--- src/rtl/uart_cal_ctrl.sv ---
// uart_cal_ctrl: ASCII calculator command engine between a UART receiver and
// a UART transmitter. Parses "A op B" terminated by CR or '=', computes the
// unsigned result and streams it back as decimal ASCII followed by CR LF.
//
// Ports:
//   clk        system clock
//   n_rst      asynchronous active-low reset
//   rx_data    received byte, qualified by rx_valid
//   rx_valid   one-cycle strobe from the receiver
//   tx_data    byte to transmit, held stable between strobes
//   tx_valid   one-cycle strobe to the transmitter, TX_GAP cycles apart
//   busy       high from terminator accepted until the final LF gap expires
//   err        one-cycle pulse together with the 'E' of an ERR response
//   dbg_state  current FSM state (state_t encoding) for observation
//
// Handshake: rx_valid and tx_valid are single-cycle strobes with no ready
// signal in either direction. A byte offered while the engine is computing or
// transmitting is dropped; the transmitter is assumed to accept one byte per
// TX_GAP cycles.
module uart_cal_ctrl #(
  parameter int DW     = 16,
  parameter int TX_GAP = 104170,
  parameter int MAXDIG = 10
) (
  input  logic       clk,
  input  logic       n_rst,
  input  logic [7:0] rx_data,
  input  logic       rx_valid,
  output logic [7:0] tx_data,
  output logic       tx_valid,
  output logic       busy,
  output logic       err,
  output logic [2:0] dbg_state
);

  localparam int RW = 2 * DW;
  localparam int GW = $clog2(TX_GAP + 1);
  localparam int CW = $clog2(RW + 1);
  localparam int NW = $clog2(MAXDIG + 1);
  localparam int IW = $clog2(MAXDIG);

  typedef enum logic [2:0] {
    S_IDLE, S_OPA, S_OPB, S_DIV, S_CONV, S_SEND, S_GAP
  } state_t;

  // Which byte of the response goes out at the next strobe.
  typedef enum logic [2:0] {
    B_SIGN, B_DIG, B_CR, B_LF, B_E, B_R1, B_R2
  } byte_t;

  localparam logic [1:0] OP_ADD = 2'd0;
  localparam logic [1:0] OP_SUB = 2'd1;
  localparam logic [1:0] OP_MUL = 2'd2;
  localparam logic [1:0] OP_DIV = 2'd3;

  state_t          state_q, state_d;
  byte_t           snd_q, snd_d;
  logic [DW-1:0]   a_q, a_d, b_q, b_d;
  logic [1:0]      op_q, op_d;
  logic            bad_q, bad_d, bdig_q, bdig_d, neg_q, neg_d;
  logic [RW-1:0]   res_q, res_d;
  logic [DW:0]     rem_q, rem_d;
  logic [CW-1:0]   cnt_q, cnt_d;
  logic [NW-1:0]   ndig_q, ndig_d;
  logic [IW-1:0]   dptr_q, dptr_d;
  logic [GW-1:0]   gap_q, gap_d;
  logic [3:0]      dig_q [MAXDIG];
  logic [3:0]      dig_d [MAXDIG];
  logic [7:0]      tx_data_q, tx_data_d;
  logic            tx_valid_q, tx_valid_d, busy_q, busy_d, err_q, err_d;

  logic [DW+3:0]   acc_w;
  logic [DW-1:0]   acc_src;
  logic [DW:0]     rem_sh, dvsr, rem_nx;
  logic            q_bit;
  logic [RW-1:0]   quo_nx;

  always_comb begin
    // Operand accumulation: whichever operand is being parsed, times ten plus
    // the new digit, kept wide so overflow is visible in the top bits.
    acc_src = (state_q == S_OPB) ? b_q : a_q;
    acc_w   = {4'b0, acc_src} * (DW+4)'(10) + (DW+4)'(rx_data[3:0]);

    // Shared restoring-division step. In DIV the low DW bits of res_q hold
    // the dividend/quotient and b_q is the divisor; in CONV the whole res_q
    // is divided by ten. The quotient bit shifts into the LSB in place.
    if (state_q == S_DIV) begin
      rem_sh = {rem_q[DW-1:0], res_q[DW-1]};
      dvsr   = {1'b0, b_q};
    end else begin
      rem_sh = {rem_q[DW-1:0], res_q[RW-1]};
      dvsr   = (DW+1)'(10);
    end
    q_bit  = (rem_sh >= dvsr);
    rem_nx = q_bit ? (rem_sh - dvsr) : rem_sh;
    quo_nx = {res_q[RW-2:0], q_bit};

    state_d    = state_q;
    snd_d      = snd_q;
    a_d        = a_q;
    b_d        = b_q;
    op_d       = op_q;
    bad_d      = bad_q;
    bdig_d     = bdig_q;
    neg_d      = neg_q;
    res_d      = res_q;
    rem_d      = rem_q;
    cnt_d      = cnt_q;
    ndig_d     = ndig_q;
    dptr_d     = dptr_q;
    gap_d      = gap_q;
    dig_d      = dig_q;
    tx_data_d  = tx_data_q;
    tx_valid_d = 1'b0;
    err_d      = 1'b0;

    case (state_q)
      S_IDLE, S_OPA, S_OPB: begin
        if (rx_valid) begin
          if (rx_data >= 8'h30 && rx_data <= 8'h39) begin
            if (state_q == S_OPB) begin
              b_d    = acc_w[DW-1:0];
              bdig_d = 1'b1;
            end else begin
              a_d     = acc_w[DW-1:0];
              state_d = S_OPA;
            end
            if (|acc_w[DW+3:DW]) bad_d = 1'b1;
          end else if (rx_data == 8'h20 || rx_data == 8'h0A) begin
            // whitespace and LF carry no meaning
          end else if (rx_data == 8'h2B || rx_data == 8'h2D ||
                       rx_data == 8'h2A || rx_data == 8'h2F) begin
            if (state_q == S_OPA) begin
              case (rx_data)
                8'h2B:   op_d = OP_ADD;
                8'h2D:   op_d = OP_SUB;
                8'h2A:   op_d = OP_MUL;
                default: op_d = OP_DIV;
              endcase
              state_d = S_OPB;
            end else begin
              bad_d = 1'b1;
            end
          end else if (rx_data == 8'h0D || rx_data == 8'h3D) begin
            // Any terminator ends the command; only "A op B" is well formed.
            if (!(state_q == S_OPB && bdig_q)) bad_d = 1'b1;
            state_d = S_DIV;
            cnt_d   = '0;
            rem_d   = '0;
            res_d   = RW'(a_q);
            neg_d   = 1'b0;
          end else begin
            bad_d = 1'b1;
          end
        end
      end

      S_DIV: begin
        if (bad_q || (op_q == OP_DIV && b_q == '0)) begin
          bad_d   = 1'b1;
          state_d = S_SEND;
          snd_d   = B_E;
          gap_d   = '0;
        end else if (op_q == OP_DIV) begin
          res_d[DW-1:0] = quo_nx[DW-1:0];
          rem_d         = rem_nx;
          cnt_d         = cnt_q + 1'b1;
          if (cnt_q == CW'(DW-1)) begin
            state_d = S_CONV;
            cnt_d   = '0;
            rem_d   = '0;
            ndig_d  = '0;
          end
        end else begin
          case (op_q)
            OP_ADD: res_d = RW'({1'b0, a_q} + {1'b0, b_q});
            OP_SUB: begin
              res_d = (a_q >= b_q) ? RW'(a_q - b_q) : RW'(b_q - a_q);
              neg_d = (a_q < b_q);
            end
            default: res_d = RW'(a_q) * RW'(b_q);
          endcase
          state_d = S_CONV;
          cnt_d   = '0;
          rem_d   = '0;
          ndig_d  = '0;
        end
      end

      S_CONV: begin
        res_d = quo_nx;
        rem_d = rem_nx;
        cnt_d = cnt_q + 1'b1;
        if (cnt_q == CW'(RW-1)) begin
          // One digit done: remainder is the next digit, LSB first.
          if (ndig_q < NW'(MAXDIG)) dig_d[IW'(ndig_q)] = rem_nx[3:0];
          ndig_d = ndig_q + 1'b1;
          cnt_d  = '0;
          rem_d  = '0;
          if (quo_nx == '0) begin
            state_d = S_SEND;
            gap_d   = '0;
            dptr_d  = IW'(ndig_q);
            snd_d   = neg_q ? B_SIGN : B_DIG;
          end
        end
      end

      S_SEND: begin
        if (gap_q == '0) begin
          tx_valid_d = 1'b1;
          gap_d      = GW'(TX_GAP - 1);
          case (snd_q)
            B_SIGN: begin tx_data_d = 8'h2D; snd_d = B_DIG; end
            B_DIG: begin
              tx_data_d = 8'h30 + {4'h0, dig_q[dptr_q]};
              if (dptr_q == '0) snd_d = B_CR;
              else              dptr_d = dptr_q - 1'b1;
            end
            B_CR:   begin tx_data_d = 8'h0D; snd_d = B_LF; end
            B_LF:   begin tx_data_d = 8'h0A; state_d = S_GAP; end
            B_E:    begin tx_data_d = 8'h45; err_d = 1'b1; snd_d = B_R1; end
            B_R1:   begin tx_data_d = 8'h52; snd_d = B_R2; end
            default: begin tx_data_d = 8'h52; snd_d = B_CR; end
          endcase
        end else begin
          gap_d = gap_q - 1'b1;
        end
      end

      S_GAP: begin
        if (gap_q == '0) begin
          state_d = S_IDLE;
          a_d     = '0;
          b_d     = '0;
          op_d    = OP_ADD;
          bad_d   = 1'b0;
          bdig_d  = 1'b0;
          neg_d   = 1'b0;
        end else begin
          gap_d = gap_q - 1'b1;
        end
      end

      default: state_d = S_IDLE;
    endcase

    busy_d = (state_d == S_DIV) || (state_d == S_CONV) ||
             (state_d == S_SEND) || (state_d == S_GAP);
  end

  always_ff @(posedge clk or negedge n_rst) begin
    if (!n_rst) begin
      state_q    <= S_IDLE;
      snd_q      <= B_DIG;
      a_q        <= '0;
      b_q        <= '0;
      op_q       <= OP_ADD;
      bad_q      <= 1'b0;
      bdig_q     <= 1'b0;
      neg_q      <= 1'b0;
      res_q      <= '0;
      rem_q      <= '0;
      cnt_q      <= '0;
      ndig_q     <= '0;
      dptr_q     <= '0;
      gap_q      <= '0;
      for (int i = 0; i < MAXDIG; i++) dig_q[i] <= '0;
      tx_data_q  <= 8'h00;
      tx_valid_q <= 1'b0;
      busy_q     <= 1'b0;
      err_q      <= 1'b0;
    end else begin
      state_q    <= state_d;
      snd_q      <= snd_d;
      a_q        <= a_d;
      b_q        <= b_d;
      op_q       <= op_d;
      bad_q      <= bad_d;
      bdig_q     <= bdig_d;
      neg_q      <= neg_d;
      res_q      <= res_d;
      rem_q      <= rem_d;
      cnt_q      <= cnt_d;
      ndig_q     <= ndig_d;
      dptr_q     <= dptr_d;
      gap_q      <= gap_d;
      dig_q      <= dig_d;
      tx_data_q  <= tx_data_d;
      tx_valid_q <= tx_valid_d;
      busy_q     <= busy_d;
      err_q      <= err_d;
    end
  end

  assign tx_data   = tx_data_q;
  assign tx_valid  = tx_valid_q;
  assign busy      = busy_q;
  assign err       = err_q;
  assign dbg_state = state_q;

endmodule

--- config.mk ---
export PLATFORM = ihp-sg13g2
export DESIGN_NAME = uart_cal_ctrl
export DESIGN_NICKNAME = d
export VERILOG_FILES = /design/src/rtl/uart_cal_ctrl.sv
export SDC_FILE = /design/constraint.sdc
export NUM_CORES = 1
export LEC_CHECK = 0
export BUFFER_PORTS_ARGS = -buffer_cell sg13g2_buf_2
export CAP_MARGIN = 20
export CORE_ASPECT_RATIO = 1.5
export CORE_MARGIN = 22
export CORE_UTILIZATION = 38
export CTS_CLUSTER_DIAMETER = 80
export DETAILED_ROUTE_END_ITERATION = 8
export GPL_ROUTABILITY_DRIVEN = 0
export PLACE_DENSITY = 0.53
export SLEW_MARGIN = 10
export SYNTH_ARGS = -nofsm -noshare
export SYNTH_HDL_FRONTEND = slang
export SYNTH_SLANG_ARGS = --single-unit
--- constraint.sdc ---
create_clock -name clk -period 8.1 [get_ports clk]
set_input_delay 0.81 -clock clk [delete_from_list [all_inputs] [get_ports clk]]
set_output_delay 0.81 -clock clk [all_outputs]
set_load 0.02 [all_outputs]
==> out/qor.csv, run 1 <==
stage,metric,value,unit
global_route,globalRoute.totalOverflow,0,
timing,slew_viol_final,0,
global_route,antenna_found_initial,0,
timing,period_share,64.1,%
floorplan,rows,111,
clock_network,numCtsBuffers,49,
yosys,synth_warnings,1,
floorplan,die_w,326,um
global_route,grt_pass1_wl,167,mm
clock_network,post-cts-setup-buffers,0,
setup_path,cp-end-kind,flop,
timing,slew-limit-headroom,74.6,%
clock_network,h-tree-depth,5,
floorplan,taps,0,
yosys,syn_area,0.0454,sq mm
cells_and_area,syn2layout_area_growth,0.864,%
hold_path,hp-start,tx_data[2],
setup_path,critPathSlowestCell,nor4_1,
cells_and_area,diodes,0,
timing,finClkSkew,11.3,ps
placed_design,portBuffers,23,
clock_network,cts_tree,built,
drt,drt-pass1-iter-count,5,
placed_design,hpwl,90.7,mm
setup_path,worstPathMaxFanout,7,
drt,detail-route-antenna-nets,0,
cells_and_area,multi_input_area,0.0321,sq mm
timing,clock.fmax,193,MHz
setup_path,cpPeakStageDelay,340,ps
power_and_ir_drop,total_power,2.75,mW
clock_network,path_clk_slew,20,ps
timing,fin_ws,2910,ps
yosys,yosysSeqAreaShare,18.6,%
global_route,grt_pass1_vias,23758,
floorplan,io_pins,25,
global_route,grt_start_max_net_pins,17,
power_and_ir_drop,power-per-cell-area,60.0,mW/mm^2
placed_design,pre_cts_ws,2770,ps
setup_path,critPathKind,reg2reg,
timing,hold_viol,0,
cells_and_area,final_layout_size_suffix_gt1_share,2.36,%
yosys,synth_largest_area_cell,dfrbpq_1,
setup_path,cp_num_buf_inv,5,
setup_path,startpoint,a_q[1],
setup_path,r2r-start,a_q[1],
job,maxCapViolCount,0,
clock_network,cts_root_buf,buf_16,
setup_path,worstPathArrival,5350,ps
clock_network,clock_sinks,172,
setup_path,critPathLaunchType,flop,
drt,vias_per_cell,6.68,
cells_and_area,fin_nets,3778,
floorplan,start_util,38.4,%
timing,rsz0062_at_grt,false,
cells_and_area,finish.utilization,38.7,%
floorplan,core_area,0.118,sq mm
yosys,yosysMostFrequentCell,nand2_1,
yosys,ys_ff_latch,172,
setup_path,cp_common_cell,o21ai_1,
outcome,status,finished with violations,
drt,routed_wl,109,mm
yosys,synth-main-ff-cell,dfrbpq_1,
clock_network,cts_resized,0,
yosys,synth_common_cells,"nand2_1 (587), o21ai_1 (444), xnor2_1 (380)",
cells_and_area,ff_latch_area,0.00843,sq mm
global_route,grt_usage,9.28,%
drt,drt-wirelength-per-cell,29.0,um
yosys,synthTopCellsByArea,"dfrbpq_1 (19%), xnor2_1 (12%), nand2_1 (9.4%)",
yosys,syn_avg_cell_area,11.8,sq um
setup_path,cp_top_family,compound AO/OA/AOI/OAI gates,
floorplan,die_h,467,um
yosys,synth_top_area_share,18.6,%
setup_path,cp.required,8250,ps
timing,tightest_slew,636,ps
drt,initialDrtViolationCount,1522,
hold_path,hold_class,reg2reg,
timing,fin_crit,5190,ps
floorplan,die_area,0.152,sq mm
clock_network,clockBufferDepth,3,
power_and_ir_drop,power.leakage,4670,nW
drt,drc_errors,0,
yosys,syn_nets,3848,
yosys,yosys.cell_types.count,37,
power_and_ir_drop,ir_drop,0.00511,V
outcome,violations,max-fanout violations,
cells_and_area,n_fill_cell,7933,
timing,fanout_violations,1,
clock_network,ctsHoldBuffers,0,
clock_network,clk_latency,300,ps
yosys,synthCells,3837,
timing,fin_setup_tns,0,ps
drt,vias,25245,
timing,setup_violations,0,
[logic make-up (layout without fill, tap and decap cells)]
group | Yosys count | count (layout) | share of synthesized area, %
other | 1 | 1 | 0.0160
flip-flops | 172 | 172 | 18.6
XOR/XNOR | 521 | 521 | 16.7
multiplexers | 131 | 131 | 5.59
AO/OA/AOI/OAI | 960 | 960 | 21.1
AND/OR/NAND/NOR | 1498 | 1498 | 27.4
buffers and inverters | 554 | 494 | 10.7
[worst min-delay path, delay by kind of cell, from the launching register on]
family | cells | cell delay (ps)
AND/OR/NAND/NOR | 1 | 30
flip-flops | 1 | 170
AO/OA/AOI/OAI | 1 | 40
[worst paths after layout]
kind,end,slack [ps],cells past startpoint
min in group asynchronous,dig_q[21],750,1
hold / removal,tx_data[2],280,2
max in group asynchronous,b_q[4],5860,7
hold reg to reg,tx_data[2],280,2
setup / recovery,res_q[31],2910,26
setup reg to reg,res_q[31],2910,26
[cell type report]
cell class	count	area share (%)
clock buffer	49	4.86
tie	1	0.0159
timing repair buffer	308	4.98
inverter	125	1.51
multi-input combinational	3110	70.1
sequential	172	18.4
clock inverter	12	0.143
[metrics by stage]
stage	cell area [sq um]	instances	hold WS, ps
6_report	45800	3777	284
5_1_grt	45800	3777	306
4_1_cts	45800	3777	289
3_5_place_dp	43500	3716	282
3_3_place_gp	43500	3716	280
2_1_floorplan	45400	3837	263
[layer usage]
| metal | vias to the layer above | wire [um] | GRT usage, % | share of wire, % |
|---|---|---|---|---|
| Metal5 | - | 137 | 0 | 0.13 |
| Metal4 | 17 | 7630 | 0.781 | 7.0 |
| Metal3 | 802 | 40000 | 11.9 | 37 |
| Metal2 | 11588 | 61700 | 26.1 | 56 |
| Metal1 | 12838 | - | - | - |
[sequential cells by signal (all words and copies together) (netlist names), 3 cells and up]
signal / cells
a_q: 16
b_q: 16
cnt_q: 6
dbg_state: 3
dig_q: 40
dptr_q: 4
gap_q: 17
ndig_q: 4
rem_q: 16
res_q: 32
snd_q: 3
tx_data: 7
[power by group]
part	internal, mW	switching (mW)
Sequential	1.24	0.0479
Combinational	0.0952	0.137
Clock	0.880	0.348
[cell usage in the layout, fill, tap and decap left out, drive strengths merged, types with 69 or more instances in the layout]
cell type and n:
mux2 123, buf 357, nand2b 71, nand2 592, dfrbpq 172, a21oi 253
and2 85, nor3 69, nor2 297, xor2 141, o21ai 444, a22oi 121
or2 80, a21o 89, nand3 86, inv 137, xnor2 380
Power figures use the tool's default switching activity.
==> inputs of run 2 (changes only) <==
clock period = 5.3 ns   (was 8.1 ns; I/O delays follow)
==> out/qor.csv, run 2 (synthesis gave the netlist of run 1 again) <==
stage,metric,value,unit
cells_and_area,largest_reg_flops,40,
drt,vias,25493,
drt,drc_errors,0,
setup_path,startpoint,a_q[4],
timing,fanout_violations,1,
clock_network,cts_root_buf,buf_16,
clock_network,clk_latency,300,ps
clock_network,path_clk_slew,20,ps
floorplan,die_area,0.152,sq mm
floorplan,taps,0,
setup_path,worstPathMaxFanout,8,
clock_network,h-tree-depth,5,
clock_network,clockBufferDepth,3,
placed_design,portBuffers,23,
drt,detail-route-antenna-nets,0,
timing,hold_viol,0,
timing,finClkSkew,11.0,ps
clock_network,ctsHoldBuffers,0,
floorplan,io_pins,25,
timing,fin_setup_tns,0,ps
clock_network,post-cts-setup-buffers,0,
global_route,grt_pass1_vias,23854,
power_and_ir_drop,power-per-cell-area,91.8,mW/mm^2
drt,drt-pass1-iter-count,5,
setup_path,critPathLaunchType,flop,
global_route,antenna_found_initial,0,
cells_and_area,syn2layout_area_growth,1.14,%
timing,slew-limit-headroom,77.6,%
timing,tightest_slew,562,ps
floorplan,start_util,38.4,%
hold_path,hold_class,reg2reg,
timing,rsz0062_at_grt,false,
outcome,status,finished with violations,
global_route,grt_usage,9.30,%
job,maxCapViolCount,0,
placed_design,hpwl,91.5,mm
cells_and_area,final_layout_size_suffix_gt1_share,2.72,%
setup_path,critPathKind,reg2reg,
floorplan,core_area,0.118,sq mm
setup_path,reg2reg_to,res_q[31],
cells_and_area,mostFrequentLayoutCell,nand2_1,
power_and_ir_drop,total_power,4.21,mW
drt,drt-wirelength-per-cell,29.0,um
timing,setup_violations,0,
clock_network,cts_resized,0,
cells_and_area,top_regs,"dig_q: 40 flops, res_q: 32 flops, gap_q: 17 flops",
cells_and_area,fin_nets,3792,
cells_and_area,largest-register,dig_q,
clock_network,cts_tree,built,
global_route,grt_start_max_net_pins,17,
drt,initialDrtViolationCount,1734,
setup_path,worstPathArrival,4950,ps
timing,clock.fmax,208,MHz
timing,slew_viol_final,0,
global_route,grt_pass1_wl,167,mm
cells_and_area,final_cell_mix,"nand2_1 (587), o21ai_1 (444), xnor2_1 (380)",
cells_and_area,n_fill_cell,7840,
clock_network,clock_sinks,172,
timing,fin_crit,4810,ps
outcome,violations,max-fanout violations,
setup_path,rrSetupSlack,490,ps
drt,routed_wl,110,mm
setup_path,crit_end,res_q[31],
cells_and_area,diodes,0,
setup_path,r2r_cells,26,
global_route,globalRoute.totalOverflow,0,
power_and_ir_drop,ir_drop,0.00273,V
clock_network,numCtsBuffers,49,
floorplan,die_h,467,um
power_and_ir_drop,power.leakage,4680,nW
timing,period_share,90.7,%
floorplan,rows,111,
setup_path,cp.required,5440,ps
drt,vias_per_cell,6.72,
setup_path,r2r-start,a_q[4],
setup_path,cp-end-kind,flop,
floorplan,die_w,326,um
run 2: changes by cell type in the layout (fill, tap and decap cells not counted), sizes merged:
cell,before,now
buf,357,371
run 2: critical path: stages, from the launching register on:
cell,delay (ps)
dfrbpq_1,220
buf_1,200
buf_1,240
buf_1,230
nand4_1,150
o21ai_1,120
xor2_1,170
xnor2_1,150
xnor2_1,170
xor2_1,200
nand4_1,160
and4_1,210
and4_1,140
nor4_1,160
nand4_1,160
xnor2_1,170
xor2_1,180
and3_1,160
a22oi_1,180
o21ai_1,220
a21oi_2,100
o21ai_1,220
a22oi_1,170
o21ai_1,200
nor2_1,80
or3_1,150
a221oi_1,140
run 2: layout make-up:
| cell class | count | area [sq um] | share of cell area (%) |
|---|---|---|---|
| Clock buffer | 49 | 2220 | 4.84 |
| Inverter | 125 | 689 | 1.50 |
| Clock inverter | 12 | 65.3 | 0.142 |
| Tie cell | 1 | 7.26 | 0.0158 |
| Sequential cell | 172 | 8430 | 18.4 |
| Timing Repair Buffer | 322 | 2400 | 5.24 |
| Multi-Input combinational cell | 3110 | 32100 | 69.9 |
run 2: metrics by stage:
step | worst slack [ps] | cells | hold slack, ps | utilization (%) | area, sq um
after floorplan | 1640 | 3837 | 263 | - | 45400
after global placement | 515 | 3730 | 278 | 36.9 | 43600
after detailed placement | 480 | 3730 | 283 | 36.9 | 43600
after CTS | 486 | 3791 | 289 | 38.8 | 45900
after global routing | 83.2 | 3791 | 308 | 38.8 | 45900
final | 492 | 3791 | 287 | 38.8 | 45900
run 2: per-layer routing:
metal   wire (um)  share of wire, %  global-route usage, %
Metal5          0                 0                      0
Metal3      40400                37                   12.1
Metal2      63000                57                   26.5
Metal4       6620               6.0                  0.219
run 2: worst min path at each step:
stage | from | end | slack (ps) | cells after the start
floorplan | bdig_q | bdig_q | 260 | 2
global placement | gap_q[1] | gap_q[1] | 280 | 2
detailed placement | gap_q[1] | gap_q[1] | 280 | 2
CTS | gap_q[1] | gap_q[1] | 290 | 2
global route | gap_q[8] | gap_q[8] | 310 | 2
finish | gap_q[8] | gap_q[8] | 290 | 2
run 2: power by group:
group          total (mW)  switching, mW  internal [mW]
logic               0.361          0.214          0.147
clock network        1.89          0.544           1.35
registers            1.96         0.0725           1.89
total                4.21          0.830           3.38
